===== src/rtl/irrigation_zone_sequencer.sv =====
// Irrigation zone sequencer: debounced tank monitoring, inlet valve hysteresis,
// alarm/error flags and round-robin timed watering of ZONES soil zones.
// Ports:
//   clk, reset             clock, synchronous active-high reset
//   high/middle/low        tank level sensors (1 = water present)
//   umidadeDoSolo[ZONES]   per-zone soil sensor (1 = dry, wants water)
//   umidadeDoAr            1 = humid air
//   temperatura            1 = hot
//   enable                 irrigation enable
//   erro                   inconsistent tank sensors (registered)
//   saidaDoAlarme          alarm (registered)
//   ValvulaDeEntrada       tank inlet valve (registered, hysteretic)
//   ValvulaDeAspersao      one-hot sprinkler valves (decoded from state)
//   ValvulaDeGotejamento   one-hot drip valves (decoded from state)
//   zona_ativa             zone watering now or last watered
//   estado                 FSM state code
//   ocupado                FSM in WATER or SETTLE
module irrigation_zone_sequencer #(
  parameter int unsigned ZONES        = 4,
  parameter int unsigned ZW           = 2,
  parameter int unsigned TICK_DIV     = 50000,
  parameter int unsigned DEB_TICKS    = 4,
  parameter int unsigned WATER_TICKS  = 60,
  parameter int unsigned SETTLE_TICKS = 5
) (
  input  logic             clk,
  input  logic             reset,
  input  logic             high,
  input  logic             middle,
  input  logic             low,
  input  logic [ZONES-1:0] umidadeDoSolo,
  input  logic             umidadeDoAr,
  input  logic             temperatura,
  input  logic             enable,
  output logic             erro,
  output logic             saidaDoAlarme,
  output logic             ValvulaDeEntrada,
  output logic [ZONES-1:0] ValvulaDeAspersao,
  output logic [ZONES-1:0] ValvulaDeGotejamento,
  output logic [ZW-1:0]    zona_ativa,
  output logic [1:0]       estado,
  output logic             ocupado
);

  localparam int unsigned PW    = (TICK_DIV > 1) ? $clog2(TICK_DIV) : 1;
  localparam int unsigned DW    = $clog2(DEB_TICKS + 1);
  localparam int unsigned NDEB  = 3 + ZONES;
  localparam int unsigned NSYNC = NDEB + 3;
  localparam int unsigned TMAX  = (WATER_TICKS > SETTLE_TICKS) ? WATER_TICKS : SETTLE_TICKS;
  localparam int unsigned TW    = $clog2(TMAX + 1);

  typedef enum logic [1:0] {
    IDLE   = 2'b00,
    WATER  = 2'b01,
    SETTLE = 2'b10,
    FAULT  = 2'b11
  } state_t;

  // Two-flop synchronisers for every input
  logic [NSYNC-1:0] raw, sync1, sync2;
  assign raw = {enable, temperatura, umidadeDoAr, umidadeDoSolo, low, middle, high};

  always_ff @(posedge clk) begin
    if (reset) begin
      sync1 <= '0;
      sync2 <= '0;
    end else begin
      sync1 <= raw;
      sync2 <= sync1;
    end
  end

  logic air, temp, en;
  assign air  = sync2[NDEB];
  assign temp = sync2[NDEB+1];
  assign en   = sync2[NDEB+2];

  // Timing tick prescaler
  logic [PW-1:0] pre_cnt;
  logic          tick;
  assign tick = (pre_cnt == PW'(TICK_DIV - 1));

  always_ff @(posedge clk) begin
    if (reset)     pre_cnt <= '0;
    else if (tick) pre_cnt <= '0;
    else           pre_cnt <= pre_cnt + PW'(1);
  end

  // Debounce of levels and soil bits; stable copy follows raw after DEB_TICKS differing ticks
  logic [NDEB-1:0] stable;
  logic [DW-1:0]   deb_cnt [NDEB];

  always_ff @(posedge clk) begin
    if (reset) begin
      stable <= '0;
      for (int i = 0; i < NDEB; i++) deb_cnt[i] <= '0;
    end else if (tick) begin
      for (int i = 0; i < NDEB; i++) begin
        if (sync2[i] == stable[i]) begin
          deb_cnt[i] <= '0;
        end else if (deb_cnt[i] == DW'(DEB_TICKS - 1)) begin
          stable[i]  <= sync2[i];
          deb_cnt[i] <= '0;
        end else begin
          deb_cnt[i] <= deb_cnt[i] + DW'(1);
        end
      end
    end
  end

  // Valid flag: debounced values are trustworthy DEB_TICKS ticks after reset
  logic [DW-1:0] vcnt;
  logic          valid;

  always_ff @(posedge clk) begin
    if (reset) begin
      vcnt  <= '0;
      valid <= 1'b0;
    end else if (tick && !valid) begin
      if (vcnt == DW'(DEB_TICKS - 1)) valid <= 1'b1;
      else                            vcnt  <= vcnt + DW'(1);
    end
  end

  logic             h, m, l;
  logic [ZONES-1:0] dry;
  assign h   = stable[0];
  assign m   = stable[1];
  assign l   = stable[2];
  assign dry = stable[NDEB-1:3];

  // Tank supervision: error, alarm and inlet hysteresis
  logic err_c, alarm_c;
  assign err_c   = valid & ((h & ~m) | (m & ~l));
  assign alarm_c = valid & (~l | err_c);

  always_ff @(posedge clk) begin
    if (reset) begin
      erro             <= 1'b0;
      saidaDoAlarme    <= 1'b0;
      ValvulaDeEntrada <= 1'b0;
    end else begin
      erro          <= err_c;
      saidaDoAlarme <= alarm_c;
      if (!valid || h || err_c) ValvulaDeEntrada <= 1'b0;
      else if (!m)              ValvulaDeEntrada <= 1'b1;
    end
  end

  logic auth_c;
  assign auth_c = valid & ~saidaDoAlarme & en;

  // Round-robin pick: first dry zone at or after ptr, wrapping
  logic [ZW-1:0] ptr;
  logic [ZW-1:0] pick_zone;
  logic          pick_found;

  always_comb begin
    pick_found = 1'b0;
    pick_zone  = '0;
    for (int i = 0; i < ZONES; i++) begin
      int unsigned idx;
      idx = 32'(ptr) + 32'(i);
      if (idx >= ZONES) idx = idx - ZONES;
      if (!pick_found && dry[ZW'(idx)]) begin
        pick_found = 1'b1;
        pick_zone  = ZW'(idx);
      end
    end
  end

  // Sequencer FSM
  state_t        state, state_nxt;
  logic [ZW-1:0] zone, zone_nxt, ptr_nxt, zone_inc;
  logic          mode, mode_nxt;
  logic [TW-1:0] timer, timer_nxt;

  assign zone_inc = (zone == ZW'(ZONES - 1)) ? '0 : zone + ZW'(1);

  always_ff @(posedge clk) begin
    if (reset) begin
      state <= IDLE;
      zone  <= '0;
      ptr   <= '0;
      mode  <= 1'b0;
      timer <= '0;
    end else begin
      state <= state_nxt;
      zone  <= zone_nxt;
      ptr   <= ptr_nxt;
      mode  <= mode_nxt;
      timer <= timer_nxt;
    end
  end

  always_comb begin
    state_nxt = state;
    zone_nxt  = zone;
    ptr_nxt   = ptr;
    mode_nxt  = mode;
    timer_nxt = timer;
    case (state)
      IDLE: begin
        if (tick && auth_c && pick_found) begin
          state_nxt = WATER;
          zone_nxt  = pick_zone;
          // ptr parks on the zone so an interrupted visit is retried first
          ptr_nxt   = pick_zone;
          mode_nxt  = temp & ~air & m;
          timer_nxt = TW'(WATER_TICKS);
        end
      end
      WATER: begin
        if (saidaDoAlarme || erro) begin
          state_nxt = FAULT;
        end else if (!en) begin
          state_nxt = IDLE;
        end else if (!dry[zone] || (tick && timer == TW'(1))) begin
          state_nxt = SETTLE;
          timer_nxt = TW'(SETTLE_TICKS);
          ptr_nxt   = zone_inc;
        end else if (tick) begin
          timer_nxt = timer - TW'(1);
        end
      end
      SETTLE: begin
        if (saidaDoAlarme) begin
          state_nxt = FAULT;
        end else if (tick) begin
          if (timer == TW'(1)) state_nxt = IDLE;
          else                 timer_nxt = timer - TW'(1);
        end
      end
      FAULT: begin
        if (!saidaDoAlarme) state_nxt = IDLE;
      end
      default: state_nxt = IDLE;
    endcase
  end

  // Valve decode straight from registered state so valves track state with no lag
  always_comb begin
    ValvulaDeAspersao    = '0;
    ValvulaDeGotejamento = '0;
    if (state == WATER) begin
      if (mode) ValvulaDeAspersao[zone]    = 1'b1;
      else      ValvulaDeGotejamento[zone] = 1'b1;
    end
  end

  assign zona_ativa = zone;
  assign estado     = state;
  assign ocupado    = (state == WATER) || (state == SETTLE);

endmodule


===== config.mk =====
export PLATFORM = ihp-sg13g2
export DESIGN_NAME = irrigation_zone_sequencer
export DESIGN_NICKNAME = d
export VERILOG_FILES = /design/src/rtl/irrigation_zone_sequencer.sv
export SDC_FILE = /design/constraint.sdc
export NUM_CORES = 1
export LEC_CHECK = 0
export BUFFER_PORTS_ARGS = -buffer_cell sg13g2_buf_2
export CAP_MARGIN = 20
export CORE_MARGIN = 30
export CORE_UTILIZATION = 36
export CTS_CLUSTER_DIAMETER = 100
export CTS_CLUSTER_SIZE = 8
export DETAILED_ROUTE_END_ITERATION = 7
export MAX_ROUTING_LAYER = Metal4
export PLACE_DENSITY_LB_ADDON = 0.1
export SLEW_MARGIN = 20
export SYNTH_ARGS = -nofsm -noshare
export SYNTH_HDL_FRONTEND = slang
export SYNTH_SLANG_ARGS = --single-unit

===== constraint.sdc =====
create_clock -name clk -period 2.3 [get_ports clk]
set_input_delay 0.46 -clock clk [delete_from_list [all_inputs] [get_ports clk]]
set_output_delay 0.46 -clock clk [all_outputs]
set_load 0.05 [all_outputs]

==> results of run 1 <==
## cell type report
cell class / instances / share of cell area
Sequential cell: 84 / 0.448
Tie cell: 84 / 0.0663
Timing Repair Buffer: 53 / 0.0472
Multi-Input combinational cell: 329 / 0.337
Clock buffer: 17 / 0.0815
Inverter: 22 / 0.0130
Clock inverter: 12 / 0.00711
## where the power goes
group / internal [mW] / total [mW] / switching, mW
clock network: 1.06 / 1.53 / 0.475
registers: 2.00 / 2.00 / 0.00613
logic: 0.0200 / 0.0561 / 0.0361
total: 3.07 / 3.59 / 0.517
## logic make-up after synthesis
group	Yosys count	synth area share
mux	2	0.00743
other cells	1	0.000959
buf+inv	49	0.0460
xor+xnor	25	0.0479
flops	84	0.544
simple gates	216	0.246
compound gates	86	0.108
## metal layers
| metal | GRT usage | share of wire | vias up |
|---|---|---|---|
| Metal2 | 0.0953 | 0.53 | 1357 |
| Metal4 | 0 | 0.0038 | 0 |
| Metal3 | 0.0686 | 0.47 | 19 |
| Metal1 | - | - | 1793 |
| Metal5 | - | 0 | - |
## flip-flops by register name, indices dropped and copies added (netlist names), 2 cells and up
| signal | count |
|---|---|
| deb_cnt | 21 |
| estado | 2 |
| pre_cnt | 16 |
| ptr | 2 |
| stable | 7 |
| sync1 | 10 |
| sync2 | 10 |
| timer | 6 |
| vcnt | 3 |
| zona_ativa | 2 |
## worst max-delay path: stages, from the launching register on
cell and delay [ns]:
dfrbpq_1 0.21, nand3_1 0.19, nor2_2 0.15, nand3_1 0.22
buf_1 0.20, buf_1 0.17, buf_1 0.14, nor2_2 0.11
and4_1 0.18, nor3_1 0.03
## worst min-delay path by stage
stage / cells after the start / slack [ns] / from / endpoint
after floorplan: 1 / 0.25 / sync1[0] / sync2[0]
after global routing: 1 / 0.26 / sync1[5] / sync2[5]
after global placement: 1 / 0.25 / sync1[9] / sync2[9]
after detailed placement: 1 / 0.25 / sync1[5] / sync2[5]
final: 1 / 0.25 / sync1[5] / sync2[5]
after CTS: 1 / 0.26 / sync1[1] / sync2[1]
## cells in the final DEF (no fill, tap or decap), types with 2 or more instances in the layout
cell type and count:
tiehi 84, or2_1 4, nor3_1 29, nor2_2 2
a21oi_1 51, dfrbpq_1 84, nand2b_1 33, and2_1 5
nand3_1 8, and3_1 2, inv_1 34, buf_2 27
a22oi_1 5, nand4_1 3, nor4_1 6, a221oi_1 3
nor2b_1 27, a21oi_2 2, buf_16 16, nand3b_1 4
buf_1 26, nor2_1 49, nand2_1 40, o21ai_1 24
xnor2_1 10, xor2_1 15
## stage by stage
step,util,instances,area [um2]
floorplan,-,546,8170
global placement,0.404,572,8380
detailed placement,0.404,572,8380
CTS,0.443,601,9190
global route,0.443,601,9190
finish,0.443,601,9190
==> results.tsv, run 1 <==
metric	value	unit
result of the run	finished with violations	
violated checks	fanout limit	
Port Buffers	27	
HPWL Detailed	9080	um
Crit Path Class	reg2reg	
Yosys Warn Count	1	
CP startpoint kind	register	
crit path DAT	1.90	ns
Metal4 wire len	45	um
CTS H-tree lvls	4	
post-synth top area share	0.544	
#FFs+latches synth	84	
Clk pin slew, worst setup/hold paths	0.03	ns
post-route antenna net violation count	0	
synthesized area per cell	16.3	um2
cell area after synthesis	7570	um2
GRT Total Usage	0.0558	
worst r2r src	pre_cnt[0]	
DRT Pass-1 Iters	4	
vias in the first global route	3287	
Worst setup EP type	register	
core area	20800	um2
worst vdd ir	0.0104	V
Critical path origin	pre_cnt[0]	
register area	4120	um2
TritonCTS buffer count	17	
final hold viol count	0	
Vias per Instance	5.27	
worst skew pair latency	0.30	ns
pins over their fanout limit	1	
predominant post-synthesis flop cell	dfrbpq_1	
first-pass GRT wire length	19600	um
initial antenna violation count	0	
vias post-DR	3169	
Yosys cell types	33	
fin crit period	1.72	ns
Iter 0 DRT Violations	110	
r2r endpoint	vcnt[1]	
wire length per cell	19.7	um
total power	3.59	mW
Final setup violation count	0	
Layout area overhead	21.4	%
Post-Route WL	11800	um
WP data required	2.48	ns
pre-CTS setup slack	0.553	ns
Die W	205	um
Slew @ Worst Pin	0.466	ns
hold_ws	0.255	ns
CTS tree	done	
Synth area leader	dfrbpq_1	
top-count cell post-synth	dfrbpq_1	
worst relative slew slack	0.814	
final worst-path cycle share	0.748	
Initial Util	0.365	
Final GP Congestion	0.628	
Max Cap Violations	0	
DRC Markers	0	
Max clock buf depth	2	
GR Overflow Total	0	
fmax	0.581	GHz
largest cells by area after synthesis	dfrbpq_1 (54%), a21oi_1 (6.1%), nor2_1 (4.7%), nand2b_1 (4.0%), nand2_1 (3.8%)	
proportion of layout cells with a drive suffix above 1	0.0832	
flop2flop setup slack	0.58	ns
cell row count	38	
Pleak	756	nW
R2R depth	9	
Worst Skew	0.00644	ns
Inserted Diodes	0	
Post-synth top cells	dfrbpq_1 (84), a21oi_1 (51), nor2_1 (49), nand2_1 (40), nand2b_1 (33)	
FILL cells	1300	
RSZ-0062 raised after global routing	false	
chip height	205	um
number of gates resized after CTS	0	
Final Net Count	603	
largest net degree at the start of global routing	17	
worst setup path end	vcnt[1]	
wire length on Metal2	6240	um
Root Driver	buf_8	
Metal3 WL post-DR	5550	um
sequential area share after synthesis	0.544	
Crit Path Max Fanout	8	
# IOs	28	
full die area	42000	um2
cts-stage hold buffer count	0	
Setup Fix Bufs, Post-CTS	0	
Slew Viols, Final	0	
Final WS setup	0.579	ns
cell count after synthesis	463	
n_taps	0	
clk sink count	84	
multi-input combinational cell area	3100	um2
Fin Setup TNS	0	ns
PwrDens	391	nW/um2
Hold Path Class	reg2reg	
No activity file was read; power rests on OpenSTA's default activity.
==> run 2: changes to the inputs <==
==> constraint.sdc (replaced) <==
create_clock -name clk -period 1.4 [get_ports clk]
set_input_delay 0.28 -clock clk [delete_from_list [all_inputs] [get_ports clk]]
set_output_delay 0.28 -clock clk [all_outputs]
set_load 0.05 [all_outputs]
==> results.tsv, run 2 (synthesis gave the netlist of run 1 again) <==
metric	value	unit	change
worst vdd ir	0.00721	V	-30%
Slew Viols, Final	0		unchanged
Non-Filler Instances	646		+7.5%
Metal3 WL post-DR	5640	um	+1.6%
Post-Route WL	12600	um	+6.3%
worst relative slew slack	0.892		+0.0783
WP data required	1.12	ns	-1.36 ns
FILL cells	1229		-5.5%
chip height	205	um	unchanged
final worst-path cycle share	0.950		
Slew @ Worst Pin	0.270	ns	-0.196 ns
Crit Path Max Fanout	5		-3
Initial Util	0.365		unchanged
Max clock buf depth	2		unchanged
multi-input combinational cell area	3180	um2	+2.5%
n_taps	0		unchanged
Die W	205	um	unchanged
Vias per Instance	5.17		-1.9%
Crit Path Class	reg2out		
GRT Total Usage	0.0572		+0.00141
full die area	42000	um2	unchanged
Worst Skew	0.00540	ns	-0.00104 ns
crit path cell chain	buf_8, nor2b_2, nand2_2, nor3_2, buf_8		
Iter 0 DRT Violations	125		+14%
CTS H-tree lvls	4		unchanged
clk sink count	84		unchanged
# IOs	28		unchanged
Top Registers	deb_cnt: 21 flops, pre_cnt: 16 flops		
Crit path max-delay family	simple AND/OR/NAND/NOR gates		
final core utilization	0.470		+0.0274
crit path DAT	1.05	ns	-0.85 ns
WP buf/inv	2		-1
DRC Markers	0		unchanged
CTS tree	done		
violated checks	fanout limit		
Max Cap Violations	0		unchanged
most used cells in the layout excluding fill and tap cells	tiehi (84), dfrbpq_1 (79), buf_1 (52), a21oi_1 (51), nor2_1 (48)		
proportion of layout cells with a drive suffix above 1	0.132		+0.0484
TritonCTS buffer count	17		unchanged
Final setup violation count	0		unchanged
Largest register FFs	21		unchanged
RSZ-0062 raised after global routing	true		
vias in the first global route	3310		+0.70%
Worst setup EP type	output port		
Layout area overhead	28.9	%	
post-route antenna net violation count	0		unchanged
critical path's most frequent cell	buf_8		
cts-stage hold buffer count	0		unchanged
Final Net Count	648		+7.5%
DRT Pass-1 Iters	5		+1
fin crit period	1.33	ns	
pins over their fanout limit	1		unchanged
Inserted Diodes	0		unchanged
largest net degree at the start of global routing	17		unchanged
Placed Cells	612		+7.0%
final hold viol count	0		unchanged
wire length per cell	19.5	um	-1.2%
Root Driver	buf_8		
cell row count	38		unchanged
Clk pin slew, worst setup/hold paths	0.03	ns	about the same
Hold Path Class	in2reg		
first-pass GRT wire length	19900	um	+1.4%
vias post-DR	3342		+5.5%
commonest non-fill, non-tap cell in the layout	tiehi		
Metal4 wire len	177	um	+290%
Pleak	736	nW	-2.7%
GR Overflow Total	0		unchanged
result of the run	finished with violations		
CP max stage delay	0.21	ns	about the same
CP startpoint kind	register		
Port Buffers	27		unchanged
CP max stage cell	dfrbpq_2		
initial antenna violation count	0		unchanged
core area	20800	um2	unchanged
fmax	0.752	GHz	
register area	4120	um2	+0.22%
wire length on Metal2	6760	um	+8.3%
PwrDens	606	nW/um2	+55%
worst skew pair latency	0.30	ns	about the same
Final GP Congestion	0.634		+0.97%
Most flops, register	deb_cnt		
HPWL Detailed	9560	um	+5.2%
[run 2: changes by cell type in the layout (fill, tap and decap cells not counted), sizes merged]
cell / previous run / this run
buf: 70 / 115
[run 2: stage by stage]
step                      power (mW)  area (um2)  hold slack (ns)  TNS, ns  setup slack (ns)
after floorplan                 3.39        8200            0.246   -0.477           -0.0928
after global placement          3.42        8750            0.249    -1.31            -0.134
after detailed placement        3.42        8750            0.249    -1.01            -0.126
after CTS                       5.98        9630            0.114        0            0.0103
after global routing            6.09        9760            0.107  -0.0494           -0.0174
final                           5.91        9760            0.135        0            0.0701
[run 2: where the power goes]
| part | switching, mW | total (mW) | internal [mW] |
|---|---|---|---|
| Clock | 0.787 | 2.52 | 1.73 |
| Sequential | 0.00919 | 3.29 | 3.28 |
| Combinational | 0.0610 | 0.0963 | 0.0353 |
| Total | 0.857 | 5.91 | 5.05 |
[run 2: final cells by class]
cell class | count | share of cell area
flip-flops and latches | 84 | 0.423
multi-input cells | 329 | 0.325
repair buffers | 98 | 0.0937
clock buffers | 17 | 0.0768
tie cells | 84 | 0.0625
inverters | 22 | 0.0125
clock inverters | 12 | 0.00669
[run 2: repair_timing]
action	4_1_cts	5_1_grt
pin swaps	0	10
setup buffers	0	5
gates resized for setup	12	21
endpoints found under the setup margin	37	39
gates cloned	0	0
endpoints found under the hold margin	0	0
[run 2: per-layer routing]
| metal | part of all wire | track usage |
|---|---|---|
| Metal5 | 0 | - |
| Metal4 | 0.014 | 0 |
| Metal3 | 0.45 | 0.0687 |
| Metal2 | 0.54 | 0.0997 |
[run 2: final timing paths]
path / slack, ns / to / cells past startpoint / from
worst max-delay path: 0.07 / ValvulaDeAspersao[0] / 5 / estado[0]
worst min-delay path: 0.13 / sync1[1] / 2 / middle
worst max register to register: 0.08 / ptr[0] / 9 / pre_cnt[12]
worst min register to register: 0.26 / sync2[8] / 1 / sync1[8]
